[src/rtl/pipe_hazard_unit_if.sv]
// D-stage to hazard-unit bundle: decoder register fields and Tuse/Tnew codes in,
// stall / forward selects / multiply-divide busy back out.
interface pipe_hazard_unit_if #(
    parameter int REG_AW = 5,
    parameter int T_W    = 2
);
    logic              d_valid;
    logic [REG_AW-1:0] d_rs;
    logic [REG_AW-1:0] d_rt;
    logic [T_W-1:0]    d_tuse_rs;
    logic [T_W-1:0]    d_tuse_rt;
    logic              d_wr_en;
    logic [REG_AW-1:0] d_wr_addr;
    logic [T_W-1:0]    d_tnew;
    logic              d_md_start;
    logic              d_md_div;
    logic              d_md_use;
    logic              e_flush;
    logic              stall;
    logic [2:0]        fwd_rs_sel;
    logic [2:0]        fwd_rt_sel;
    logic              md_busy;

    modport master (
        output d_valid, d_rs, d_rt, d_tuse_rs, d_tuse_rt, d_wr_en, d_wr_addr, d_tnew,
               d_md_start, d_md_div, d_md_use, e_flush,
        input  stall, fwd_rs_sel, fwd_rt_sel, md_busy
    );

    modport slave (
        input  d_valid, d_rs, d_rt, d_tuse_rs, d_tuse_rt, d_wr_en, d_wr_addr, d_tnew,
               d_md_start, d_md_div, d_md_use, e_flush,
        output stall, fwd_rs_sel, fwd_rt_sel, md_busy
    );
endinterface

[src/rtl/pipe_hazard_unit.sv]
// Hazard/forwarding controller: scoreboard of in-flight GRF writers (E..W) driving stall and
// forward selects. Define HZD_MD_EN to add the multiply/divide busy counter and its stall.
module pipe_hazard_unit #(
    parameter int REG_AW   = 5,
    parameter int T_W      = 2,
    parameter int N_STG    = 3,
    parameter int MULT_CYC = 5,
    parameter int DIV_CYC  = 10
) (
    input  logic              clk,
    input  logic              reset_n,
    pipe_hazard_unit_if.slave hz
);
    logic [N_STG:1]    v_reg;
    logic [REG_AW-1:0] addr_reg [1:N_STG];
    logic [T_W-1:0]    tnew_reg [1:N_STG];

    logic [N_STG:1]    rs_match;
    logic [N_STG:1]    rt_match;
    logic              rs_hit, rt_hit;
    logic [2:0]        rs_k, rt_k;
    logic [T_W-1:0]    rs_tnew, rt_tnew;
    logic              stall_rs, stall_rt, stall_md;
    logic              load_ok;

    assign load_ok = !hz.stall && !hz.e_flush;

    // Entry 1 takes the D instruction or a bubble; older entries shift with saturating Tnew.
    always_ff @(posedge clk or negedge reset_n) begin
        if (!reset_n) begin
            for (int k = 1; k <= N_STG; k++) begin
                v_reg[k]    <= 1'b0;
                addr_reg[k] <= '0;
                tnew_reg[k] <= '0;
            end
        end else begin
            for (int k = N_STG; k >= 2; k--) begin
                v_reg[k]    <= v_reg[k-1];
                addr_reg[k] <= addr_reg[k-1];
                tnew_reg[k] <= (tnew_reg[k-1] == '0) ? '0 : tnew_reg[k-1] - T_W'(1);
            end
            v_reg[1]    <= load_ok && hz.d_valid && hz.d_wr_en && (hz.d_wr_addr != '0);
            addr_reg[1] <= load_ok ? hz.d_wr_addr : '0;
            tnew_reg[1] <= load_ok ? hz.d_tnew : '0;
        end
    end

    generate
        for (genvar gi = 1; gi <= N_STG; gi++) begin : g_match
            assign rs_match[gi] = v_reg[gi] && (addr_reg[gi] == hz.d_rs) && (hz.d_rs != '0);
            assign rt_match[gi] = v_reg[gi] && (addr_reg[gi] == hz.d_rt) && (hz.d_rt != '0);
        end
    endgenerate

    // Scan oldest to youngest so the youngest matching writer overrides.
    always_comb begin
        rs_hit  = 1'b0;
        rs_k    = 3'd0;
        rs_tnew = '0;
        rt_hit  = 1'b0;
        rt_k    = 3'd0;
        rt_tnew = '0;
        for (int k = N_STG; k >= 1; k--) begin
            if (rs_match[k]) begin
                rs_hit  = 1'b1;
                rs_k    = 3'(k);
                rs_tnew = tnew_reg[k];
            end
            if (rt_match[k]) begin
                rt_hit  = 1'b1;
                rt_k    = 3'(k);
                rt_tnew = tnew_reg[k];
            end
        end
    end

    assign stall_rs      = hz.d_valid && rs_hit && (rs_tnew > hz.d_tuse_rs);
    assign stall_rt      = hz.d_valid && rt_hit && (rt_tnew > hz.d_tuse_rt);
    assign hz.stall      = stall_rs || stall_rt || stall_md;
    assign hz.fwd_rs_sel = (rs_hit && !stall_rs && (rs_tnew == '0)) ? rs_k : 3'd0;
    assign hz.fwd_rt_sel = (rt_hit && !stall_rt && (rt_tnew == '0)) ? rt_k : 3'd0;

`ifdef HZD_MD_EN
    logic [4:0] md_cnt_reg;

    always_ff @(posedge clk or negedge reset_n) begin
        if (!reset_n) begin
            md_cnt_reg <= 5'd0;
        end else if (hz.d_valid && hz.d_md_start && load_ok) begin
            md_cnt_reg <= hz.d_md_div ? 5'(DIV_CYC) : 5'(MULT_CYC);
        end else if (md_cnt_reg != 5'd0) begin
            md_cnt_reg <= md_cnt_reg - 5'd1;
        end
    end

    assign hz.md_busy = (md_cnt_reg != 5'd0);
    assign stall_md   = hz.d_valid && hz.d_md_use && hz.md_busy;
`else
    logic md_unused;
    assign md_unused  = ^{hz.d_md_start, hz.d_md_div, hz.d_md_use};
    assign hz.md_busy = 1'b0;
    assign stall_md   = 1'b0;
`endif
endmodule

[src/flat_wrapper.sv]
// flat-port wrapper written by rule: the top's interface ports become plain ports
module pipe_hazard_unit_flat 
#(
    parameter int REG_AW   = 5,
    parameter int T_W      = 2,
    parameter int N_STG    = 3,
    parameter int MULT_CYC = 5,
    parameter int DIV_CYC  = 10
)
  (clk, reset_n, hz_d_valid, hz_d_rs, hz_d_rt, hz_d_tuse_rs, hz_d_tuse_rt, hz_d_wr_en, hz_d_wr_addr, hz_d_tnew, hz_d_md_start, hz_d_md_div, hz_d_md_use, hz_e_flush, hz_stall, hz_fwd_rs_sel, hz_fwd_rt_sel, hz_md_busy);
  pipe_hazard_unit_if #(.REG_AW(REG_AW), .T_W(T_W)) hz_i ();
  input  logic clk;
  input  logic reset_n;
  input wire logic [$bits(hz_i.d_valid)-1:0] hz_d_valid;
  input wire logic [$bits(hz_i.d_rs)-1:0] hz_d_rs;
  input wire logic [$bits(hz_i.d_rt)-1:0] hz_d_rt;
  input wire logic [$bits(hz_i.d_tuse_rs)-1:0] hz_d_tuse_rs;
  input wire logic [$bits(hz_i.d_tuse_rt)-1:0] hz_d_tuse_rt;
  input wire logic [$bits(hz_i.d_wr_en)-1:0] hz_d_wr_en;
  input wire logic [$bits(hz_i.d_wr_addr)-1:0] hz_d_wr_addr;
  input wire logic [$bits(hz_i.d_tnew)-1:0] hz_d_tnew;
  input wire logic [$bits(hz_i.d_md_start)-1:0] hz_d_md_start;
  input wire logic [$bits(hz_i.d_md_div)-1:0] hz_d_md_div;
  input wire logic [$bits(hz_i.d_md_use)-1:0] hz_d_md_use;
  input wire logic [$bits(hz_i.e_flush)-1:0] hz_e_flush;
  output wire logic [$bits(hz_i.stall)-1:0] hz_stall;
  output wire logic [$bits(hz_i.fwd_rs_sel)-1:0] hz_fwd_rs_sel;
  output wire logic [$bits(hz_i.fwd_rt_sel)-1:0] hz_fwd_rt_sel;
  output wire logic [$bits(hz_i.md_busy)-1:0] hz_md_busy;
  assign hz_i.d_valid = hz_d_valid;
  assign hz_i.d_rs = hz_d_rs;
  assign hz_i.d_rt = hz_d_rt;
  assign hz_i.d_tuse_rs = hz_d_tuse_rs;
  assign hz_i.d_tuse_rt = hz_d_tuse_rt;
  assign hz_i.d_wr_en = hz_d_wr_en;
  assign hz_i.d_wr_addr = hz_d_wr_addr;
  assign hz_i.d_tnew = hz_d_tnew;
  assign hz_i.d_md_start = hz_d_md_start;
  assign hz_i.d_md_div = hz_d_md_div;
  assign hz_i.d_md_use = hz_d_md_use;
  assign hz_i.e_flush = hz_e_flush;
  assign hz_stall = hz_i.stall;
  assign hz_fwd_rs_sel = hz_i.fwd_rs_sel;
  assign hz_fwd_rt_sel = hz_i.fwd_rt_sel;
  assign hz_md_busy = hz_i.md_busy;
  pipe_hazard_unit #(.REG_AW(REG_AW), .T_W(T_W), .N_STG(N_STG), .MULT_CYC(MULT_CYC), .DIV_CYC(DIV_CYC)) u_core (.clk(clk), .reset_n(reset_n), .hz(hz_i));
endmodule
[config.mk]
export PLATFORM = asap7
export DESIGN_NAME = pipe_hazard_unit_flat
export DESIGN_NICKNAME = d
export VERILOG_FILES = /design/src/rtl/pipe_hazard_unit_if.sv /design/src/rtl/pipe_hazard_unit.sv /design/src/flat_wrapper.sv
export SDC_FILE = /design/constraint.sdc
export NUM_CORES = 1
export LEC_CHECK = 0
export BUFFER_PORTS_ARGS = -buffer_cell BUFx2_ASAP7_75t_R
export CAP_MARGIN = 10
export CORE_MARGIN = 1.2
export CORE_UTILIZATION = 30
export CORNER = TC
export CTS_BUF_LIST = BUFx4_ASAP7_75t_R BUFx8_ASAP7_75t_R BUFx16f_ASAP7_75t_R
export DETAILED_ROUTE_END_ITERATION = 7
export GPL_TIMING_DRIVEN = 0
export PLACE_DENSITY_LB_ADDON = 0.2
export REMOVE_ABC_BUFFERS = 1
export SYNTH_ARGS = -nofsm -noshare
export SYNTH_HDL_FRONTEND = slang
export SYNTH_SLANG_ARGS = --single-unit
[constraint.sdc]
# times in ps, capacitances in fF
create_clock -name clk -period 810 [get_ports clk]
set_clock_uncertainty 20 [all_clocks]
set_input_delay 162 -clock clk [delete_from_list [all_inputs] [get_ports clk]]
set_output_delay 162 -clock clk [all_outputs]
set_load 2 [all_outputs]
# Yosys cells after proc, flatten, opt, wreduce, memory -nomap -nowiden
# Cells that the tools add are included.
# op_classes
mux,24
n_eq_ne,6
magnitude_cmp,2
multipliers,0
n_reduce_logical,36
bitwise,0
div_mod_pow,0
n_addsub,2
n_shift,0
# op_table
operator,n
$mux 2,17
$eq 5x5->1,6
$logic_and 1x1->1,24
$reduce_bool 5->1,3
$logic_not 2->1,4
$mux 1,6
$mux 5,1
$gt 2x2->1,2
$logic_not 1->1,4
$sub 2x1->2 const B,2
$logic_or 1x1->1,1
# totals
ram_bits,0
rom_bits,0
word_cells,77
latchBits,0
n_memories,0
register_bits,24

# Longest topological paths before layout
# Gate-level depths: netlist of the first run.
# depth
depth_word,14
mapped_depth,8
mapped_depth_nobuf,8

# Worst setup path before layout of the first run
# OpenSTA, ideal clock, no wires.
# synth_timing
path_kind,input -> output
from,input port hz_d_rs[1]
to,output port hz_stall
n_path_buf,0
t_arrival_ps,420.4
stages,8
setup_slack_ps,207.6
cell_sequence,XNOR2x1 > OR5x1 > OR4x1 > OR3x1 > AO221x1 > MAJx2 > OA22x2 > INVx1
# synth_between
elab_chain_len,9
# synth_rtl
item,line,text
start: declaration,flat_wrapper.sv:15,input wire logic [$bits(hz_i.d_rs)-1:0] hz_d_rs;
$eq 5x5->1,pipe_hazard_unit.sv:50,assign rs_match[gi] = v_reg[gi] && (addr_reg[gi] == hz.d_rs) && (hz.d_rs != '0);
$logic_and 1x1->1 (2 in a row),pipe_hazard_unit.sv:50,
$mux 2 / $mux 1 (equally long branches) (3 in a row),pipe_hazard_unit.sv:64,if (rs_match[k]) begin
$gt 2x2->1 / $logic_and 1x1->1 (equally long branches),pipe_hazard_unit.sv:77,assign stall_rs = hz.d_valid && rs_hit && (rs_tnew > hz.d_tuse_rs);
$logic_and 1x1->1 *,pipe_hazard_unit.sv:77,
$logic_or 1x1->1 *,pipe_hazard_unit.sv:79,assign hz.stall = stall_rs || stall_rt || stall_md;
end: declaration,flat_wrapper.sv:26,output wire logic [$bits(hz_i.stall)-1:0] hz_stall;
# Mark *: on every way between the ends. The rest lies on a longest branch, timed or not.

# Worst setup path after layout of the first run
# Same ends and word-level chain as after synthesis.

==> results.cfg, run 1 <==
[timing]
max_freq_ghz = 1.50
grt_setup_unrepaired = false
finalHoldWorstSlack_ps = 34.7
totalNegativeSetupSlack_ps = 0
maxSlewHeadroom = 0.668
hold_viol = 0
tightestPinTransition_ps = 106
setup_slack_ps = 144
fin_crit_ps = 666
period_share = 0.823
report.final.slew_viol_count = 0
setup_viol = 0

[pwr]
report.power.total_w = 0.0000623
p_leak_nw = 17.7
pwr-share-comb = 0.223
p_int_w = 0.0000435
p_seq_frac = 0.433
p_per_area_nw_per_um2 = 2290
p_switching_w = 0.0000189
pwr-share-clk = 0.344
switching_share = 0.303
peakVddDrop_v = 0.000653

[floorplanning]
num_rows = 31
fp.dieH_um = 10.9
die_area_sq_um = 120
core_area_sq_um = 71.0
initial_core_util = 0.308
ios = 37
fp.dieW_um = 10.9

[synthesis]
synthArstFlopShare = 1.00
yosysTopAreaCellShare = 0.416
synth-warning-count = 1
synth.yosys.seq_area_share = 0.416
syn_avg_cell_area_sq_um = 0.151
synth.area.top_cells = DFFASRHQNx1, XOR2x2, AND3x1
yosysTopAreaCell = DFFASRHQNx1
synth_commonest_cells = DFFASRHQNx1, INVx1, XOR2x2
ys_seq_elements = 24
netlist_area_sq_um = 21.9
ys.flop_type = DFFASRHQNx1
yosys.cell_types.count = 30
syn_inst = 145
yosysMostFrequentCell = DFFASRHQNx1

[final_layout]
post-route-util = 0.384
area_growth_pct = 24.4
largest_reg_flops = 15
n_antenna_cell = 0
final_net_count = 231
fillers = 372
drive_gt1_frac = 0.363

[clocking]
cts_setup_buffers = 0
clk_pin_slew_worst_paths_ps = 26
postCtsHoldBufs = 0
cts_tree = done
cts_resized = 0
cts.path.max_buffers = 2
numCtsBuffers = 3
clk_latency_ps = 54
cts.sinks = 24
root_buffer = BUFx4
ctsHtreeMaxLevel = 1

[setup_path]
crit_top_cell = BUFx2
slowest_delay_ps = 54
end_kind = primary output
worstReg2RegStart = u_core.addr_reg[1]
rrSetupSlack_ps = 404
cp_max_fo = 9
ff2ff_path_depth = 8
critPathSlowestCell = OR4x1
reg2reg_to = u_core.v_reg[1]
path_class = input port to primary output
required_ps = 628
path_cells = BUFx2 -> XNOR2x1 -> OR5x1 -> OR4x1 -> OR3x1 -> AO221x1 -> MAJx2 -> OA22x2 -> INVx1 -> BUFx2
setup.worst_path.start_class = input port
arrival_ps = 484

[routing]
drtIter0Drc = 43
wl_um = 427
firstDrtPassIters = 3
viasPerCell = 5.62
drtAntennaViolNets = 0
num_vias = 1478
drc_errors = 0
avgRoutedWirePerCell_um = 1.62

[hold_path]
hp-start = u_core.v_reg[2]
min_path_type = flip-flop to flip-flop
whs_endpoint = u_core.v_reg[3]
whs_path_depth = 1

[placement]
place_ws_ps = 146
port_buffers = 30
hpwl_um = 353
globalplace.congestion = 0.539

[grt]
grt_first_pass_wirelength_um = 680
first_global_vias = 1485
grt_max_degree = 25
grt_usage = 0.0446
grt.overflow.total = 0

[run_status]
outcome = completed

[flow_run]
cap_viol_max_count = 0
[worst max-delay path, delay by kind of cell]
kind / cells / cell delay [ps]
AO/OA/AOI/OAI: 2 / 69
XOR/XNOR: 1 / 23
adder cells (fa/ha/maj): 1 / 29
buffers and inverters: 3 / 59
AND/OR/NAND/NOR: 3 / 138
[power groups by stage]
stage	Combinational [W]	Clock (W)	Sequential, W
floorplan	0.00000926	0	0.0000274
global placement	0.0000139	0	0.0000278
detailed placement	0.0000140	0	0.0000278
CTS	0.0000140	0.0000221	0.0000270
global route	0.0000147	0.0000229	0.0000272
finish	0.0000139	0.0000214	0.0000270
[kinds of logic (layout without fill, tap and decap cells)]
logic type / Yosys count / in the layout / synth area share
AO/OA/AOI/OAI: 19 / 19 / 0.105
adder cells (fa/ha/maj): 2 / 2 / 0.0120
other: 2 / 27 / 0.00400
buffers and inverters: 21 / 52 / 0.0460
AND/OR/NAND/NOR: 52 / 52 / 0.231
XOR/XNOR: 25 / 25 / 0.187
flip-flops: 24 / 24 / 0.416
[per-layer routing]
layer / GRT usage / wire, um / vias to the layer above
M6: 0 / 0 / 0
M7: 0 / 0 / -
M1: - / - / 568
M4: 0.0119 / 26 / 22
M5: 0.0216 / 22 / 0
M2: 0.0927 / 166 / 834
M3: 0.0907 / 211 / 54
[stage by stage]
step	cells	area, sq um
2_1_floorplan	167	22.8
3_3_place_gp	259	26.8
3_5_place_dp	259	26.8
4_1_cts	263	27.2
5_1_grt	263	27.2
6_report	263	27.2
[worst max-delay path by stage]
stage / endpoint / slack, ps / depth (start not counted) / start
detailed placement: hz_stall / 146 / 10 / hz_d_rs[1]
finish: hz_stall / 144 / 10 / hz_d_rs[1]
CTS: hz_stall / 145 / 10 / hz_d_rs[1]
floorplan: hz_stall / 208 / 8 / hz_d_rs[1]
global route: hz_stall / 135 / 10 / hz_d_rs[1]
global placement: hz_stall / 145 / 10 / hz_d_rs[1]
[layout make-up]
| class | count | area, sq um | share of cell area |
|---|---|---|---|
| multi-input cells | 98 | 11.7 | 0.429 |
| well taps | 62 | 1.81 | 0.0664 |
| flip-flops and latches | 24 | 9.10 | 0.334 |
| repair buffers | 30 | 2.19 | 0.0803 |
| tie cells | 27 | 1.18 | 0.0434 |
| inverters | 18 | 0.787 | 0.0289 |
| clock buffers | 4 | 0.481 | 0.0177 |
[placed cells by master (no fill, tap or decap), types with 5 or more instances in the layout]
cell type / n
DFFASRHQNx1: 24
OR5x1: 5
XNOR2x2: 5
XOR2x2: 15
AND2x2: 8
INVx1: 18
NOR2x1: 8
NAND2x1: 6
TIEHIx1: 24
AND3x1: 11
XNOR2x1: 5
BUFx2: 30
OR3x1: 5
Note: power is estimated with default switching activity, not from simulation.
==> run 2, diff against run 1 <==
clock period = 530 ps   (was 810 ps; I/O delays follow)
==> results.cfg, run 2 (synthesis gave the netlist of run 1 again) <==
[final_layout]
fin_area_sq_um = 27.7
final_net_count = 235
mostFrequentLayoutCells = BUFx2, DFFASRHQNx1, TIEHIx1
largest_reg_flops = 15
final_common_cell = BUFx2
area_growth_pct = 26.4
n_antenna_cell = 0
fillers = 375
drive_gt1_frac = 0.380
post-route-util = 0.390

[setup_path]
reg2reg_to = u_core.v_reg[1]
setup.worst_path.start_class = flip-flop
required_ps = 404
path_cells = XNOR2x1 -> OR5x1 -> OR4x1 -> OR3x1 -> AO221x1 -> MAJx2 -> OA22x2 -> INVx2 -> BUFx6f
rrSetupSlack_ps = 128
end_kind = primary output
arrival_ps = 401
cp_max_fo = 3
critPathSlowestCell = DFFASRHQNx1
path_class = flip-flop to primary output
ff2ff_path_depth = 9
slowest_delay_ps = 76
worstReg2RegStart = u_core.addr_reg[1]

[clocking]
root_buffer = BUFx4
cts.path.max_buffers = 2
numCtsBuffers = 3
postCtsHoldBufs = 0
cts_tree = done
ctsHtreeMaxLevel = 1
cts.sinks = 24
clk_latency_ps = 54
clk_pin_slew_worst_paths_ps = 26

[routing]
avgRoutedWirePerCell_um = 1.61
num_vias = 1497
drtIter0Drc = 39
viasPerCell = 5.61
wl_um = 430
drtAntennaViolNets = 0
drc_errors = 0
firstDrtPassIters = 2

[hold_path]
hp-start = u_core.v_reg[2]
whs_path_depth = 1
whs_endpoint = u_core.v_reg[3]
min_path_type = flip-flop to flip-flop

[timing]
maxSlewHeadroom = 0.655
tightestPinTransition_ps = 110
fin_crit_ps = 527
setup_slack_ps = 3.08
report.final.slew_viol_count = 0
period_share = 0.994
setup_viol = 0
finalHoldWorstSlack_ps = 34.8
grt_setup_unrepaired = true
hold_viol = 0
max_freq_ghz = 1.90

[flow_run]
cap_viol_max_count = 0

[grt]
grt_first_pass_wirelength_um = 688
grt_usage = 0.0451
grt_max_degree = 25
first_global_vias = 1517
grt.overflow.total = 0

[floorplanning]
die_area_sq_um = 120
initial_core_util = 0.308
fp.dieH_um = 10.9
ios = 37
num_rows = 31
core_area_sq_um = 71.0
fp.dieW_um = 10.9

[placement]
globalplace.congestion = 0.539
dpl_cell_area_sq_um = 26.8
port_buffers = 30
hpwl_um = 353
place_ws_ps = -21.6

[pwr]
p_per_area_nw_per_um2 = 3440
p_leak_nw = 18.8
peakVddDrop_v = 0.000982

[run_status]
outcome = completed
[run 2: per-stage QoR]
step           total power [W]  std cells  TNS, ps
2_1_floorplan        0.0000560        167        0
3_3_place_gp         0.0000637        259    -23.1
3_5_place_dp         0.0000638        259    -21.6
4_1_cts              0.0000966        267        0
5_1_grt              0.0000992        267    -3.89
6_report             0.0000952        267        0
[run 2: worst max-delay path by stage]
stage,from,endpoint,slack [ps]
detailed placement,hz_d_rs[1],hz_stall,-22
global placement,hz_d_rs[1],hz_stall,-23
floorplan,hz_d_rs[1],hz_stall,40
global route,u_core.addr_reg[1],hz_stall,-4
CTS,u_core.addr_reg[1],hz_stall,0.7
finish,u_core.addr_reg[1],hz_stall,3
[run 2: area by class of cell]
cell class	instances	area (sq um)	share of cell area
multi-input combinational	98	11.7	0.423
sequential	24	9.10	0.329
timing repair buffer	34	2.61	0.0943
tap	62	1.81	0.0653
tie	27	1.18	0.0427
inverter	18	0.802	0.0290
clock buffer	4	0.481	0.0174
[run 2: repair_timing]
| item | CTS | global route |
|---|---|---|
| setup endpoints to repair | 1 | 1 |
| gates resized for setup | 1 | 2 |
| setup buffers | 4 | 0 |
| pin swaps | 9 | 13 |
[run 2: routing by layer]
metal | wire (um) | share of wire | track usage
M2 | 166 | 0.39 | 0.0918
M3 | 213 | 0.50 | 0.0938
M7 | 0 | 0 | 0
M6 | 0 | 0 | 0
M5 | 22 | 0.051 | 0.0216
M4 | 27 | 0.063 | 0.0119
[run 2: power breakdown]
part,leakage (nW),internal [W],switching (W)
registers,3.79,0.0000383,0.00000289
clock network,0.597,0.0000166,0.0000159
logic,14.4,0.0000117,0.00000989
total,18.8,0.0000666,0.0000286
[run 2: critical path: cells and delay by family (launching register included)]
family | cells | cell delay, ps
xor gates and xnor gates | 1 | 28
buffers and inverters | 2 | 26
AOI/OAI and AO/OA | 2 | 60
DFF | 1 | 76
adders and majority gates | 1 | 26
and+or+nand+nor | 3 | 128
==> run 3, diff against run 2 <==
CORE_MARGIN = not set   (was 1.2)
GPL_TIMING_DRIVEN = not set   (was 0)
==> results.cfg, run 3 (synthesis gave the netlist of run 1 again) <==
[run_status]
outcome = completed

[clocking]
root_buffer = BUFx4
cts.sinks = 24
clk_pin_slew_worst_paths_ps = 26
postCtsHoldBufs = 0
cts.path.max_buffers = 2
numCtsBuffers = 3
clk_latency_ps = 54
cts_tree = done
ctsHtreeMaxLevel = 1

[grt]
grt_usage = 0.0487
grt_max_degree = 25
grt.overflow.total = 0
first_global_vias = 1529
grt_first_pass_wirelength_um = 678

[final_layout]
final_common_cell = BUFx2
mostFrequentLayoutCells = BUFx2, DFFASRHQNx1, TIEHIx1
largest_reg_flops = 15
n_antenna_cell = 0
final_net_count = 238
drive_gt1_frac = 0.389
fillers = 373
area_growth_pct = 27.6

[timing]
totalNegativeSetupSlack_ps = 0
tightestPinTransition_ps = 108
hold_viol = 0
setup_viol = 0
maxSlewHeadroom = 0.661
report.final.slew_viol_count = 0
grt_setup_unrepaired = true
fin_crit_ps = 522
setup_slack_ps = 7.86
max_freq_ghz = 1.92
period_share = 0.985
finalHoldWorstSlack_ps = 34.0

[floorplanning]
initial_core_util = 0.308
fp.dieH_um = 10.5
die_area_sq_um = 111
fp.dieW_um = 10.5
ios = 37
core_area_sq_um = 71.0
num_rows = 31

[setup_path]
worstReg2RegStart = u_core.addr_reg[11]
arrival_ps = 396
rrSetupSlack_ps = 134
required_ps = 404
end_kind = primary output
reg2reg_to = u_core.v_reg[1]
ff2ff_path_depth = 9
setup.worst_path.start_class = flip-flop
cp_max_fo = 3
path_class = flip-flop to primary output

[routing]
num_vias = 1464
wl_m2_um = 155
wl_um = 414
firstDrtPassIters = 3
drtAntennaViolNets = 0
avgRoutedWirePerCell_um = 1.53
dr_wl_m4_um = 30
drtIter0Drc = 55
wl_m3_um = 203
top_layer = M5
drc_errors = 0
viasPerCell = 5.42

[hold_path]
hp-start = u_core.v_reg[2]
whs_endpoint = u_core.v_reg[3]
whs_path_depth = 1
min_path_type = flip-flop to flip-flop

[flow_run]
cap_viol_max_count = 0

[placement]
place_ws_ps = 1.36
globalplace.congestion = 0.549
port_buffers = 30
hpwl_um = 347

[pwr]
peakVddDrop_v = 0.000964
p_per_area_nw_per_um2 = 3440
p_leak_nw = 19.1
## run 3: layer usage
metal	vias to the layer above	GRT usage
M7	-	0
M6	0	0
M5	0	0.0228
M4	22	0.0157
M3	65	0.0984
M2	791	0.101
M1	586	-
## run 3: how the worst max path moves through the flow
stage                        from       end  cells past startpoint  slack (ps)
2_1_floorplan          hz_d_rs[1]  hz_stall                      8          40
3_3_place_gp           hz_d_rs[1]  hz_stall                     10        -0.8
3_5_place_dp           hz_d_rs[1]  hz_stall                     10           1
4_1_cts        u_core.addr_reg[2]  hz_stall                      9           1
5_1_grt        u_core.addr_reg[0]  hz_stall                     10          -4
6_report       u_core.addr_reg[0]  hz_stall                     10           8
## run 3: worst max-delay path: stages, from the launching register on
cell and delay [ps]:
DFFASRHQNx1 69, BUFx3 25, NOR2x1 9, OR5x1 46, OR4x1 46, OR3x1 34
AO221x1 29, MAJx2 26, OA22x2 31, INVx2 10, BUFx6f 16
## run 3: layout make-up
cell class,count,area (sq um),area share
repair buffers,37,2.87,0.103
inverters,18,0.802,0.0287
tie cells,27,1.18,0.0423
clock buffers,4,0.481,0.0172
multi-input cells,98,11.7,0.419
flip-flops and latches,24,9.10,0.326
well taps,62,1.81,0.0647
## run 3: through the flow
stage	std cells	power (W)	util	area, sq um
6_report	270	0.0000961	0.394	27.9
4_1_cts	269	0.0000967	0.391	27.8
3_5_place_dp	264	0.0000641	0.383	27.2
3_3_place_gp	264	0.0000641	0.383	27.2
5_1_grt	270	0.0000999	0.394	27.9
2_1_floorplan	167	0.0000560	-	22.8
## run 3: report_power, final
| part | internal (W) | switching [W] | leakage (nW) |
|---|---|---|---|
| Combinational | 0.0000121 | 0.00000999 | 14.7 |
| Sequential | 0.0000383 | 0.00000280 | 3.79 |
| Clock | 0.0000166 | 0.0000163 | 0.597 |
## run 3: repair_timing
action / CTS / global route
endpoints found under the setup margin: 1 / 1
setup buffers: 1 / 1
pin swaps: 8 / 13
resized for setup: 1 / 2
